===== src/rtl/step_cnt_pkg.sv =====
// Shared types, default parameters and helpers for step_pattern_counter.
//
// Contents:
//   dir_e       count direction (DIR_UP / DIR_DOWN)
//   Def*        default widths used by the counter and its phase generator
//   next_phase  phase advance rule for one enabled cycle
package step_cnt_pkg;

  typedef enum logic {
    DIR_UP   = 1'b0,
    DIR_DOWN = 1'b1
  } dir_e;

  localparam int unsigned DefWidth  = 8;
  localparam int unsigned DefStepW  = 4;
  localparam int unsigned DefPhaseW = 2;

  // Period 0 pins the phase at 0; a phase at or beyond the last slot of the
  // period (e.g. after period was lowered) returns to 0.
  function automatic int unsigned next_phase(int unsigned phase, int unsigned period);
    if (period == 0 || phase >= period - 1) begin
      return 0;
    end
    return phase + 1;
  endfunction

endpackage


===== src/rtl/step_phase_gen.sv =====
// Phase register and step selection for step_pattern_counter.
//
// Ports:
//   clk         clock, rising edge
//   rst         synchronous active-high reset (phase -> 0)
//   load        counter load this cycle (phase -> 0), priority over en
//   en          counter advances this cycle
//   clr         counter wraps this cycle; phase returns to 0 instead of advancing
//   period      phases per period, 0 = step_a only
//   step_a      normal step size
//   step_b      step size on the last phase of the period
//   phase       current phase index
//   step        step selected for the current phase
//   phase_last  current phase is the last one of the period
module step_phase_gen
  import step_cnt_pkg::*;
#(
  parameter int unsigned STEP_W  = DefStepW,
  parameter int unsigned PHASE_W = DefPhaseW
) (
  input  logic               clk,
  input  logic               rst,
  input  logic               load,
  input  logic               en,
  input  logic               clr,
  input  logic [PHASE_W-1:0] period,
  input  logic [STEP_W-1:0]  step_a,
  input  logic [STEP_W-1:0]  step_b,
  output logic [PHASE_W-1:0] phase,
  output logic [STEP_W-1:0]  step,
  output logic               phase_last
);

  logic [PHASE_W-1:0] phase_q, phase_d;

  always_comb begin
    phase_last = (period != '0) && (phase_q == period - PHASE_W'(1));
    step       = phase_last ? step_b : step_a;
  end

  always_comb begin
    phase_d = phase_q;
    if (load) begin
      phase_d = '0;
    end else if (en) begin
      phase_d = clr ? '0 : PHASE_W'(next_phase(32'(phase_q), 32'(period)));
    end
  end

  always_ff @(posedge clk) begin
    if (rst) begin
      phase_q <= '0;
    end else begin
      phase_q <= phase_d;
    end
  end

  assign phase = phase_q;

  // The last-phase flag and the step mux must never disagree.
  assert property (@(posedge clk) disable iff (rst) phase_last |-> (step == step_b));

endmodule


===== src/rtl/step_pattern_counter.sv =====
// Programmable-step up/down counter with runtime limit and terminal-count pulse.
// Each enabled cycle the count moves by step_a, or by step_b on the last phase
// of each period, and wraps (or saturates) at 0 / limit.
//
// Optional feature: define STEP_PATTERN_CNT_SAT_EN to add input sat; with sat=1
// the count saturates at the bound instead of wrapping.
//
// Ports:
//   clk       clock, rising edge
//   rst       synchronous active-high reset
//   sat       (STEP_PATTERN_CNT_SAT_EN only) saturate instead of wrap
//   en        advance this cycle
//   load      load load_val this cycle, priority over en
//   load_val  value for load
//   dir       0 = up, 1 = down
//   step_a    normal step size
//   step_b    step size on the last phase of each period
//   period    phases per period, 0 = step_a only
//   limit     inclusive upper bound of the count
//   count     current count
//   phase     current phase index
//   wrap      one-cycle pulse on the cycle the count wraps
module step_pattern_counter
  import step_cnt_pkg::*;
#(
  parameter int unsigned WIDTH   = DefWidth,
  parameter int unsigned STEP_W  = DefStepW,
  parameter int unsigned PHASE_W = DefPhaseW
) (
  input  logic               clk,
  input  logic               rst,
`ifdef STEP_PATTERN_CNT_SAT_EN
  input  logic               sat,
`endif
  input  logic               en,
  input  logic               load,
  input  logic [WIDTH-1:0]   load_val,
  input  logic               dir,
  input  logic [STEP_W-1:0]  step_a,
  input  logic [STEP_W-1:0]  step_b,
  input  logic [PHASE_W-1:0] period,
  input  logic [WIDTH-1:0]   limit,
  output logic [WIDTH-1:0]   count,
  output logic [PHASE_W-1:0] phase,
  output logic               wrap
);

  logic [WIDTH-1:0]  count_q, count_d;
  logic              wrap_q, wrap_d;
  logic [STEP_W-1:0] step;
  logic              phase_last;
  logic [WIDTH:0]    step_ext, sum;
  logic              up_over, down_under;
  logic              hit;
  logic              sat_on;
  logic              phase_clr;
  dir_e              dir_s;

`ifdef STEP_PATTERN_CNT_SAT_EN
  assign sat_on = sat;
`else
  assign sat_on = 1'b0;
`endif

  assign dir_s = dir_e'(dir);

  step_phase_gen #(
    .STEP_W  (STEP_W),
    .PHASE_W (PHASE_W)
  ) u_phase_gen (
    .clk        (clk),
    .rst        (rst),
    .load       (load),
    .en         (en),
    .clr        (phase_clr),
    .period     (period),
    .step_a     (step_a),
    .step_b     (step_b),
    .phase      (phase),
    .step       (step),
    .phase_last (phase_last)
  );

  // One extra bit so the up-sum cannot alias back below limit.
  always_comb begin
    step_ext   = (WIDTH+1)'(step);
    sum        = {1'b0, count_q} + step_ext;
    up_over    = sum > {1'b0, limit};
    down_under = {1'b0, count_q} < step_ext;
  end

  always_comb begin
    count_d = count_q;
    wrap_d  = 1'b0;
    hit     = 1'b0;
    if (load) begin
      count_d = load_val;
    end else if (en) begin
      if (dir_s == DIR_UP) begin
        if (up_over) begin
          hit = 1'b1;
          if (sat_on) begin
            count_d = limit;
            wrap_d  = (count_q != limit);  // pulse only when first reaching the bound
          end else begin
            count_d = '0;
            wrap_d  = 1'b1;
          end
        end else begin
          count_d = sum[WIDTH-1:0];
        end
      end else begin
        if (down_under) begin
          hit = 1'b1;
          if (sat_on) begin
            count_d = '0;
            wrap_d  = (count_q != '0);
          end else begin
            count_d = limit;
            wrap_d  = 1'b1;
          end
        end else begin
          count_d = count_q - step_ext[WIDTH-1:0];
        end
      end
    end
  end

  // Saturation keeps the phase sequence running; a true wrap restarts it.
  assign phase_clr = hit & ~sat_on;

  always_ff @(posedge clk) begin
    if (rst) begin
      count_q <= '0;
      wrap_q  <= 1'b0;
    end else begin
      count_q <= count_d;
      wrap_q  <= wrap_d;
    end
  end

  assign count = count_q;
  assign wrap  = wrap_q;

endmodule


===== config.mk =====
export PLATFORM = asap7
export DESIGN_NAME = step_pattern_counter
export DESIGN_NICKNAME = d
export VERILOG_FILES = /design/src/rtl/step_cnt_pkg.sv /design/src/rtl/step_phase_gen.sv /design/src/rtl/step_pattern_counter.sv
export SDC_FILE = /design/constraint.sdc
export NUM_CORES = 1
export LEC_CHECK = 0
export BUFFER_PORTS_ARGS = -buffer_cell BUFx2_ASAP7_75t_R
export CORE_MARGIN = 1
export CORE_UTILIZATION = 51
export CORNER = TC
export DETAILED_ROUTE_END_ITERATION = 10
export PLACE_DENSITY = 0.87
export SLEW_MARGIN = 20
export SYNTH_ARGS = -nofsm -noshare
export SYNTH_HDL_FRONTEND = slang
export SYNTH_SLANG_ARGS = --single-unit

===== constraint.sdc =====
# times in ps, capacitances in fF
create_clock -name clk -period 840 [get_ports clk]
set_input_delay 252 -clock clk [delete_from_list [all_inputs] [get_ports clk]]
set_output_delay 252 -clock clk [all_outputs]
set_load 2 [all_outputs]

**Word-level counts from Yosys, hierarchy flattened**

Cells that the tools add are included.

- Register bits: 11
- Input port bits: 31
- Output and inout bits: 11
- Word-level logic and storage cells: 34

- $add $sub $neg: 5
- Order comparisons: 3
- Equal/unequal tests: 1
- Muxes and demuxes: 16
- Reduce and logical (&&, ||, !) cells: 6

Operator list:

| cell | count |
|---|---|
| $mux 8 | 5 |
| $ge 2x32->1 | 1 |
| $add 8x4->9 | 1 |
| $gt 9x8->1 | 1 |
| $lt 8x4->1 | 1 |
| $mux 1 | 8 |
| $sub 8x4->8 | 1 |
| $mux 2 | 2 |
| $mux 4 | 1 |
| $reduce_bool 2->1 | 2 |
| $sub 2x1->3 const B | 1 |
| $add 2x1->2 const B | 1 |
| $eq 2x2->1 | 1 |
| $logic_not 2->1 | 1 |
| $reduce_or 2->1 | 1 |
| $sub 2x1->2 const B | 1 |
| $logic_and 1x1->1 | 1 |
| $logic_or 1x1->1 | 1 |

**Depth between registers and ports, before layout**

Gate-level depths: netlist of the first run.

- Word-level depth: 11
- Mapped depth: 19
- Gate-level depth less buffers: 16

**Modules after synthesis**

From an unflattened synthesis of the first run, not the netlist that was laid out.

- Cells, all modules: 195
- Area total of the unflattened synthesis: 22.103 um^2

Modules (own cells, without submodules):

| module | instances | cells each | area an instance (um^2) | sequential area each (um^2) |
|---|---|---|---|---|
| step_pattern_counter | 1 | 169 | 19.012 | 2.624 |
| step_phase_gen | 1 | 26 | 3.091 | 0.583 |

**Least setup slack after synthesis of the first run**

Ideal clock, no wire load.

- Path kind: input -> register
- From: input period[1]
- To: register count_q[0] (netlist: count[0])
- Setup time: 6.3 ps
- Arrival time: 827.6 ps
- Required time: 833.7 ps
- Path slack: 6.1 ps
- Cell stages on the path: 18
- Buffers on the path: 4
- Path through: BUFx6f BUFx4f OR4x1 AO31x2 AND2x2 AO211x2 AO21x1 BUFx6f NAND3x1 INVx1 FAx1 INVx11 OA211x2 AOI211x1 AO21x2 BUFx6f AO32x1 AO32x1

- Longest elaborated chain between the ends: 10
- Elaborated cells between the ends (all ways): 14
- Those cells by class: add/sub (3); order compare (2); eq/ne (1); mux (6); reduce/logical (2)

RTL lines:

| element | line | text |
|---|---|---|
| from (decl) | step_pattern_counter.sv:41 | `input logic [PHASE_W-1:0] period,` |
| $sub 2x1->2 | step_phase_gen.sv:37 | `phase_last = (period != '0) && (phase_q == period - PHASE_W'(1));` |
| $eq 2x2->1 | step_phase_gen.sv:37 |  |
| $logic_and 1x1->1 * | step_phase_gen.sv:37 |  |
| $mux 4 * | step_phase_gen.sv:38 | `step = phase_last ? step_b : step_a;` |
| $add 8x4->9 | step_pattern_counter.sv:87 | `sum = {1'b0, count_q} + step_ext;` |
| $gt 9x8->1 | step_pattern_counter.sv:88 | `up_over = sum > {1'b0, limit};` |
| $mux 8 | step_pattern_counter.sv:100 | `if (up_over) begin` |
| $mux 8 * | step_pattern_counter.sv:99 | `if (dir_s == DIR_UP) begin` |
| $mux 8 * | step_pattern_counter.sv:98 | `end else if (en) begin` |
| $mux 8 * | step_pattern_counter.sv:96 | `if (load) begin` |
| to (signal assigned) | step_pattern_counter.sv:137 | `count_q <= count_d;` |
| to (decl) | step_pattern_counter.sv:48 | `logic [WIDTH-1:0] count_q, count_d;` |

Every way passes the cells marked *; elsewhere a longest branch is shown, timed or not. The select of a mux whose other input is x is not followed.
A chain may end at the register's enable or synchronous reset.

**Worst setup path in the final report of the first run**

Same ends and word-level chain as after synthesis.

==> impl_metrics.csv, run 1 <==
group,metric,value,unit
setup_path,worstPathMaxFanout,16,
setup_path,worst_path_largest_cell_delay,52,ps
logic_synthesis,synthesis.area_per_instance,0.113,um2
power_and_ir_drop,p_clk_share,12.5,%
route,route.final.wire_length,615,um
power_and_ir_drop,power.switching,0.0319,mW
die,rows,26,
finish,fin_nets,312,
finish,drive_above_1_share,40.2,%
power_and_ir_drop,internal-power,0.0486,mW
setup_path,timing.critical_path.to_type,"register",
sta,slew_headroom,57.3,%
placed_design,placed_cells,324,
power_and_ir_drop,combinational_power_share,63.7,%
clock_tree,insertion_delay,40,ps
power_and_ir_drop,power.share.sequential,23.8,%
sta,setup_violations,0,
power_and_ir_drop,total_leakage_power,23.8,nW
die,dieArea,87.2,um2
power_and_ir_drop,vdd_ir_drop_max,0.000592,V
setup_path,timing.critical_path.cells,"BUFx2 -> INVx2 -> OR5x1 -> AND5x1 -> AND2x2 -> AO211x2 -> AO21x1 -> NAND3x1 -> INVx1 -> FAx1 -> BUFx3 -> INVx11 -> OA211x2 -> AOI211x1 -> AO21x2 -> AO32x1 -> AO32x1",
grt,largest_net_degree_at_the_start_of_global_routing,17,
power_and_ir_drop,power.share.switching,39.7,%
finish,antenna-diode-count,0,
sta,hold_viol_final,0,
logic_synthesis,asyncSetResetFlopFracSynth,0,%
finish,area_growth,11.7,%
grt,grt_first_pass_wirelength,989,um
sta,tightestPinTransition,136,ps
clock_tree,cts_buffer_count,3,
clock_tree,ctsResizeCount,0,
setup_path,worst_ep_arrival_time,778,ps
finish,layout_common_cells,"45 x BUFx2, 30 x INVx1, 25 x AO21x1, 16 x AO32x1, 15 x AND3x1",
route,drt-vias-per-instance,7.51,
clock_tree,clkSinkCount,11,
setup_path,critPathMostFrequentCell,"AO32x1",
logic_synthesis,syn_inst,244,
clock_tree,clk_pin_slew,21,ps
logic_synthesis,synthesis.area,27.5,um2
setup_path,startpoint_to_endpoint_class_of_the_critical_path,"input port to register",
route,postRouteAntennaNets,0,
sta,unrepaired_setup_endpoints_after_global_routing,"false",
status,outcome,"finished, final reports clean",
logic_synthesis,syn-num-nets,279,
logic_synthesis,ys_seq_elements,11,
clock_tree,post_cts_hold_buffer_count,0,
sta,timing.fmax,1350,MHz
die,core_area,51.2,um2
die,floorplan.die.width,9.34,um
sta,timing.setup.tns,0,ps
clock_tree,cts_tree,"done",
die,io-pin-count,42,
power_and_ir_drop,power_density,2620,nW/um2
clock_tree,htree_levels,1,
grt,vias_in_the_first_global_route,2246,
route,drt-wirelength-per-cell,1.88,um
die,floorplan.die.height,9.34,um
logic_synthesis,synth_warn,1,
grt,grt.overflow.total,0,
route,drtIter0Drc,41,
setup_path,timing.critical_path.required,876,ps
sta,skew,2.39,ps
sta,layout_worst_path_cycle_share,88.3,%
route,drt_drc_violations_left,0,
setup_path,worst_setup_path_start_kind,"input port",
min_path,holdCritPathClass,"register to register",
placed_design,gp_congestion,0.557,
finish,layout.cells.most_common,"BUFx2",
placed_design,detailed_place_hpwl,503,um
finish,final_cells,328,
sta,final-max-slew-violation-count,0,
logic_synthesis,yosysSeqAreaShare,11.7,%
route,vias,2462,
clock_tree,cts-root-buf,"BUFx2",
finish,layout.filler_cells,294,
run,drv_cap,0,
clock_tree,number_of_buffers_inserted_by_post_cts_setup_repair,0,
placed_design,io_buffers,41,
die,floorplan.initialDensity,53.6,%
setup_path,crit_slowest_cell,"OR5x1",
sta,post-route-min-period,742,ps
clock_tree,cts_buffer_depth,2,
grt,track_usage,8.48,%
logic_synthesis,synth_cell_type_count,41,
route,drt_first_pass_iters,4,
logic_synthesis,dominantRegCellSynth,"DFFHQNx1",
[cell usage after synthesis, drive strengths merged, types with 3 or more instances]
library cell	count	area, um2
AND3	15	1.31
DFFHQN	11	3.21
OR3	14	1.22
OR5	3	0.350
AND4	5	0.510
OAI21	3	0.350
MAJ	4	0.525
OA21	9	0.919
XNOR2	11	1.76
AO31	4	0.933
OR2	5	0.437
AO22	4	0.525
BUF	15	1.75
AOI21	3	0.350
OA211	5	0.583
AND2	12	1.05
OR4	3	0.306
INV	36	1.84
AO32	16	1.87
AO21	26	2.29
NOR2	11	0.962
NAND2	8	0.700
AND5	4	0.467
FA	4	0.816
[critical path: cells and delay by family]
kind / cells / cell delay, ps
compound gates: 7 / 212
simple gates: 4 / 135
fa+ha+maj: 1 / 48
buf+inv: 5 / 124
[flip-flops by register name, summed over array words and instances, names as in the netlist]
name,cells
count,8
u_phase_gen.phase,2
wrap,1
[final cells by class]
type	instances	area, um2	area share (%)
Clock buffer	4	0.292	0.951
Inverter	36	1.84	5.99
Multi-Input combinational cell	182	20.7	67.3
Sequential cell	11	3.21	10.5
Tap cell	52	1.52	4.94
Timing Repair Buffer	43	3.16	10.3
[logic make-up after synthesis]
logic type                 share of synthesized area, %
DFF                                                11.7
xor gates and xnor gates                           7.59
AOI/OAI and AO/OA                                  34.9
adders and majority gates                          4.89
and+or+nand+nor                                    27.8
buffers and inverters                              13.1
[path summary, 6_finish.rpt]
check | slack, ps | from | endpoint | cells after the start
worst max register to register | 229 | u_phase_gen.phase[1]$_SDFFE_PP0P_ | count[6]$_SDFFE_PP0P_ | 16
worst min-delay path | 109 | count[0]$_SDFFE_PP0P_ | count[0]$_SDFFE_PP0P_ | 4
worst max-delay path | 98 | period[1] | count[0]$_SDFFE_PP0P_ | 17
worst min register to register | 109 | count[0]$_SDFFE_PP0P_ | count[0]$_SDFFE_PP0P_ | 4
[layer usage]
layer,share of wire [%],up-vias,GRT usage (%),wire (um)
M7,0,-,0,0
M6,0,0,0,0
M5,3.6,0,1.91,22
M4,11,29,2.06,68
M3,51,199,18.0,311
M2,35,1289,18.8,213
M1,-,945,-,-
[stage by stage]
step                      hold WS, ps  setup slack, ps  util (%)  instance area, um2  power, mW
final                             109             97.9      59.9                30.7     0.0805
after global routing              113             83.6      59.9                30.7     0.0831
after CTS                         110              103      59.9                30.7     0.0802
after detailed placement          109             56.4      59.4                30.4     0.0706
after global placement            107             67.5      59.4                30.4     0.0699
after floorplan                   104             6.05         -                27.5     0.0638
[power groups by stage]
stage | clock (mW) | combinational [mW] | sequential (mW)
global placement | 0 | 0.0502 | 0.0196
global route | 0.0108 | 0.0532 | 0.0192
finish | 0.0101 | 0.0513 | 0.0192
detailed placement | 0 | 0.0509 | 0.0197
CTS | 0.00994 | 0.0511 | 0.0191
floorplan | 0 | 0.0453 | 0.0186
No activity file was read; power rests on OpenSTA's default activity.
==> run 2: changes to the inputs <==
Settings changed: RECOVER_POWER from default to 100.
==> impl_metrics.csv, run 2 (synthesis results as in run 1) <==
group,metric,value,unit
status,outcome,"finished, final reports clean",
power_and_ir_drop,vdd_ir_drop_max,0.000591,V
setup_path,worst_setup_path_start_kind,"input port",
setup_path,worst_path_largest_cell_delay,54,ps
sta,final-max-slew-violation-count,0,
clock_tree,cts_buffer_count,3,
route,drt_first_pass_iters,4,
clock_tree,number_of_buffers_inserted_by_post_cts_setup_repair,0,
route,drt-wirelength-per-cell,1.87,um
clock_tree,insertion_delay,40,ps
sta,skew,2.39,ps
setup_path,critical_path_buffers_and_inverters,5,
placed_design,gp_congestion,0.557,
placed_design,placement.setup.worst_slack,56.4,ps
clock_tree,post_cts_hold_buffer_count,0,
setup_path,crit_slowest_cell,"OR5x1",
sta,slew_headroom,62.2,%
setup_path,timing.critical_path.to_type,"register",
clock_tree,ctsResizeCount,0,
finish,antenna-diode-count,0,
clock_tree,clk_pin_slew,21,ps
die,dieArea,87.2,um2
power_and_ir_drop,power.switching,0.0318,mW
die,floorplan.die.height,9.34,um
power_and_ir_drop,power_density,2630,nW/um2
sta,tightestPinTransition,121,ps
power_and_ir_drop,p_clk_share,12.6,%
run,drv_cap,0,
clock_tree,htree_levels,1,
sta,timing.fmax,1290,MHz
placed_design,io_buffers,41,
setup_path,kind_of_cell_with_the_highest_combined_delay_on_the_critical_path,"compound AO/OA/AOI/OAI gates",
power_and_ir_drop,power.share.sequential,23.8,%
clock_tree,cts_buffer_depth,2,
finish,layout.cells.most_common,"BUFx2",
finish,layout.filler_cells,299,
finish,largest_register_ff_count,8,
clock_tree,clkSinkCount,11,
setup_path,worstPathMaxFanout,16,
grt,track_usage,8.48,%
route,drt-vias-per-instance,7.53,
power_and_ir_drop,power.share.switching,39.7,%
min_path,holdCritPathClass,"register to register",
route,route.final.wire_length,614,um
placed_design,detailed_place_hpwl,503,um
grt,vias_in_the_first_global_route,2246,
grt,largest_net_degree_at_the_start_of_global_routing,17,
die,io-pin-count,42,
route,drt_drc_violations_left,0,
power_and_ir_drop,internal-power,0.0484,mW
setup_path,worst_ep_arrival_time,803,ps
finish,multiInputGateArea,20.6,um2
sta,hold_viol_final,0,
route,postRouteAntennaNets,0,
route,drtIter0Drc,41,
die,floorplan.die.width,9.34,um
finish,area_growth,11.3,%
setup_path,startpoint_to_endpoint_class_of_the_critical_path,"input port to register",
die,core_area,51.2,um2
power_and_ir_drop,combinational_power_share,63.6,%
finish,regArea,3.21,um2
grt,grt_first_pass_wirelength,989,um
grt,busiest_metal_layer_after_global_routing,"M2",
die,rows,26,
finish,layout_common_cells,"46 x BUFx2, 34 x INVx1, 26 x AO21x1, 16 x AO32x1, 15 x AND3x1",
sta,timing.setup.tns,0,ps
finish,fin_nets,312,
grt,grt.overflow.total,0,
sta,setup_violations,0,
clock_tree,cts-root-buf,"BUFx2",
sta,post-route-min-period,775,ps
grt,use_m3,18.0,%
sta,layout_worst_path_cycle_share,92.3,%
sta,unrepaired_setup_endpoints_after_global_routing,"false",
sta,setup_ws,65.0,ps
clock_tree,cts_tree,"done",
power_and_ir_drop,total_leakage_power,23.5,nW
grt,grtUsagem2,18.8,%
route,vias,2470,
setup_path,timing.critical_path.required,868,ps
grt,grt_util_m4,2.06,%
setup_path,timing.critical_path.cells,"BUFx2 -> INVx1 -> OR5x1 -> AND5x1 -> AND2x2 -> AO211x2 -> AO21x1 -> NAND3x1 -> INVx1 -> FAx1 -> BUFx2 -> INVx11 -> OA211x2 -> AOI211x1 -> AO21x1 -> AO32x1 -> AND4x1",
die,floorplan.initialDensity,53.6,%
finish,drive_above_1_share,38.4,%
[run 2: power groups by stage]
stage	Combinational [mW]	Sequential [mW]	Clock, mW
4_1_cts	0.0511	0.0191	0.00994
6_report	0.0511	0.0191	0.0101
3_5_place_dp	0.0509	0.0197	0
3_3_place_gp	0.0502	0.0196	0
5_1_grt	0.0530	0.0192	0.0108
2_1_floorplan	0.0453	0.0186	0
[run 2: area by class of cell]
cell class,instances,area share [%]
inverters,36,5.73
repair buffers,43,10.3
flip-flops and latches,11,10.5
well taps,52,4.96
multi-input cells,182,67.6
clock buffers,4,0.954
[run 2: worst paths after layout]
check / from / end / slack [ps] / cells after the start
worst max-delay path: period[1] / count[7]$_SDFFE_PP0P_ / 65 / 17
worst min register to register: count[0]$_SDFFE_PP0P_ / count[0]$_SDFFE_PP0P_ / 109 / 4
worst max register to register: u_phase_gen.phase[1]$_SDFFE_PP0P_ / count[7]$_SDFFE_PP0P_ / 170 / 16
worst min-delay path: count[0]$_SDFFE_PP0P_ / count[0]$_SDFFE_PP0P_ / 109 / 4
[run 2: tightest hold or removal path, delay by kind of cell (launching register included)]
| kind | cells | cell delay (ps) |
|---|---|---|
| compound gates | 2 | 35 |
| buf+inv | 1 | 16 |
| flops | 1 | 54 |
| simple gates | 1 | 19 |
[run 2: stage by stage]
step / area, um2 / std cells / total power [mW] / hold slack (ps) / utilization [%]
after floorplan: 27.5 / 244 / 0.0638 / 104 / -
after global placement: 30.4 / 324 / 0.0699 / 107 / 59.4
after detailed placement: 30.4 / 324 / 0.0706 / 109 / 59.4
after CTS: 30.7 / 328 / 0.0802 / 110 / 59.9
after global routing: 30.6 / 328 / 0.0829 / 113 / 59.7
final: 30.6 / 328 / 0.0803 / 109 / 59.7
[run 2: layer usage]
layer / up-vias / wire, um
M4: 29 / 69
M5: 0 / 22
M3: 202 / 311
M7: - / 0
M1: 945 / -
M2: 1294 / 210
M6: 0 / 0
==> run 3: changes to the inputs <==
Settings changed: BUFFER_PORTS_ARGS -buffer_cell BUFx2_ASAP7_75t_R to default, CORE_UTILIZATION 51 to 58, DONT_BUFFER_PORTS from default to 1.
==> impl_metrics.csv, run 3 (synthesis results as in run 1) <==
group,metric,value,unit
status,outcome,"finished, final reports clean",
sta,slew_headroom,62.5,%
finish,area_growth,-0.106,%
power_and_ir_drop,internal-power,0.0455,mW
power_and_ir_drop,combinational_power_share,60.8,%
setup_path,crit-reg2reg-launch,"u_phase_gen.phase[1]$_SDFFE_PP0P_",
sta,hold_viol_final,0,
setup_path,worstPathMaxFanout,16,
placed_design,gp_congestion,0.558,
clock_tree,cts_tree,"done",
route,drt_first_pass_iters,3,
grt,grt_first_pass_wirelength,913,um
route,drtIter0Drc,90,
min_path,hold_path_depth,3,
clock_tree,ctsResizeCount,0,
setup_path,crit_slowest_cell,"AO21x1",
sta,final-max-slew-violation-count,0,
clock_tree,insertion_delay,39,ps
sta,hold-worst-slack,111,ps
route,postRouteAntennaNets,0,
power_and_ir_drop,p_clk_share,13.3,%
setup_path,timing.critical_path.required,867,ps
clock_tree,cts_buffer_depth,2,
die,floorplan.die.width,8.88,um
finish,drive_above_1_share,27.4,%
finish,antenna-diode-count,0,
route,drt_drc_violations_left,0,
clock_tree,clk_pin_slew,21,ps
route,drt-wirelength-per-cell,1.98,um
finish,layout.cells.most_common,"INVx1",
route,route.final.wire_length,561,um
clock_tree,clkSinkCount,11,
clock_tree,post_cts_hold_buffer_count,0,
placed_design,detailed_place_hpwl,459,um
min_path,holdCritPathClass,"register to register",
setup_path,worst_setup_path_start_kind,"input port",
setup_path,worstRegToRegCells,16,
finish,fin_nets,270,
grt,vias_in_the_first_global_route,2038,
power_and_ir_drop,power.share.sequential,25.9,%
grt,grt.overflow.total,0,
die,core_area,45.9,um2
sta,skew,2.38,ps
clock_tree,cts-root-buf,"BUFx2",
grt,largest_net_degree_at_the_start_of_global_routing,17,
setup_path,startpoint_to_endpoint_class_of_the_critical_path,"input port to register",
grt,track_usage,8.85,%
sta,setup_violations,0,
placed_design,io_buffers,0,
setup_path,worst_path_largest_cell_delay,47,ps
setup_path,worst_ep_arrival_time,783,ps
die,rows,25,
sta,tightestPinTransition,120,ps
min_path,worstHoldEndpoint,"count[7]$_SDFFE_PP0P_",
power_and_ir_drop,power.share.switching,38.2,%
placed_design,postPlaceCellArea,27.3,um2
power_and_ir_drop,power.switching,0.0282,mW
setup_path,reg2reg_setup_slack,128,ps
finish,layout_common_cells,"34 x INVx1, 26 x AO21x1, 16 x AO32x1, 15 x AND3x1, 14 x OR3x1",
setup_path,timing.critical_path.to_type,"register",
sta,unrepaired_setup_endpoints_after_global_routing,"false",
route,vias,2217,
finish,finalInstanceArea,27.4,um2
setup_path,r2r_end,"count[0]$_SDFFE_PP0P_",
power_and_ir_drop,total_leakage_power,20.2,nW
die,floorplan.initialDensity,59.8,%
min_path,worstHoldStart,"count[7]$_SDFFE_PP0P_",
die,floorplan.die.height,8.88,um
run,drv_cap,0,
die,io-pin-count,42,
sta,post-route-min-period,756,ps
clock_tree,htree_levels,1,
sta,timing.fmax,1320,MHz
finish,largest_register_ff_count,8,
clock_tree,cts_buffer_count,3,
clock_tree,number_of_buffers_inserted_by_post_cts_setup_repair,0,
route,drt-vias-per-instance,7.81,
power_and_ir_drop,power_density,2690,nW/um2
power_and_ir_drop,vdd_ir_drop_max,0.000584,V
die,dieArea,78.9,um2
sta,timing.setup.tns,0,ps
setup_path,timing.critical_path.cells,"INVx1 -> OA31x2 -> AO22x1 -> NOR2x1 -> AND2x2 -> AO21x1 -> NAND3x1 -> INVx1 -> FAx1 -> BUFx2 -> INVx11 -> OA211x2 -> AOI211x1 -> AO21x1 -> AO32x1 -> AND4x1",
sta,layout_worst_path_cycle_share,90.0,%
run 3: cell count changes in the layout (fill, tap and decap cells not counted), sizes merged:
cell  before  now
BUF       47    5
run 3: how the worst max path moves through the flow:
| stage | slack, ps | cells after the start | startpoint | to |
|---|---|---|---|---|
| after floorplan | 6 | 18 | period[1] | count[0]$_SDFFE_PP0P_ |
| after global placement | 87 | 16 | period[1] | count[0]$_SDFFE_PP0P_ |
| after detailed placement | 77 | 16 | period[1] | count[7]$_SDFFE_PP0P_ |
| after CTS | 120 | 16 | period[1] | count[0]$_SDFFE_PP0P_ |
| after global routing | 68 | 16 | period[1] | count[7]$_SDFFE_PP0P_ |
| final | 84 | 16 | period[1] | count[7]$_SDFFE_PP0P_ |
run 3: per-layer routing:
layer	wire [um]	track usage, %	up-vias	part of all wire [%]
M1	-	-	861	-
M2	178	18.1	1164	32
M3	272	18.5	169	48
M4	83	3.91	23	15
M5	26	2.27	0	4.6
M6	0	0	0	0
M7	0	0	-	0
run 3: final cells by class:
cell class / instances / area, um2
flip-flops and latches: 11 / 3.21
inverters: 36 / 1.75
multi-input cells: 182 / 20.6
well taps: 50 / 1.46
repair buffers: 1 / 0.0729
fillers: 250 / 18.5
clock buffers: 4 / 0.292
run 3: through the flow:
stage	total power, mW	util (%)	cells	worst slack (ps)
finish	0.0737	59.7	284	84.1
global route	0.0764	59.7	284	67.8
CTS	0.0739	60.0	284	120
detailed placement	0.0644	59.3	280	76.9
global placement	0.0641	59.3	280	86.7
floorplan	0.0638	-	244	6.05
run 3: power groups by stage:
stage | registers (mW) | logic (mW) | clock network (mW)
after CTS | 0.0191 | 0.0448 | 0.00991
after floorplan | 0.0186 | 0.0453 | 0
final | 0.0191 | 0.0448 | 0.00981
after detailed placement | 0.0197 | 0.0447 | 0
after global placement | 0.0197 | 0.0444 | 0
after global routing | 0.0192 | 0.0467 | 0.0105
run 3: critical path, delay by kind of cell:
kind | cells | cell delay [ps]
adders and majority gates | 1 | 41
AOI/OAI and AO/OA | 7 | 262
buffers and inverters | 4 | 92
and+or+nand+nor | 4 | 130
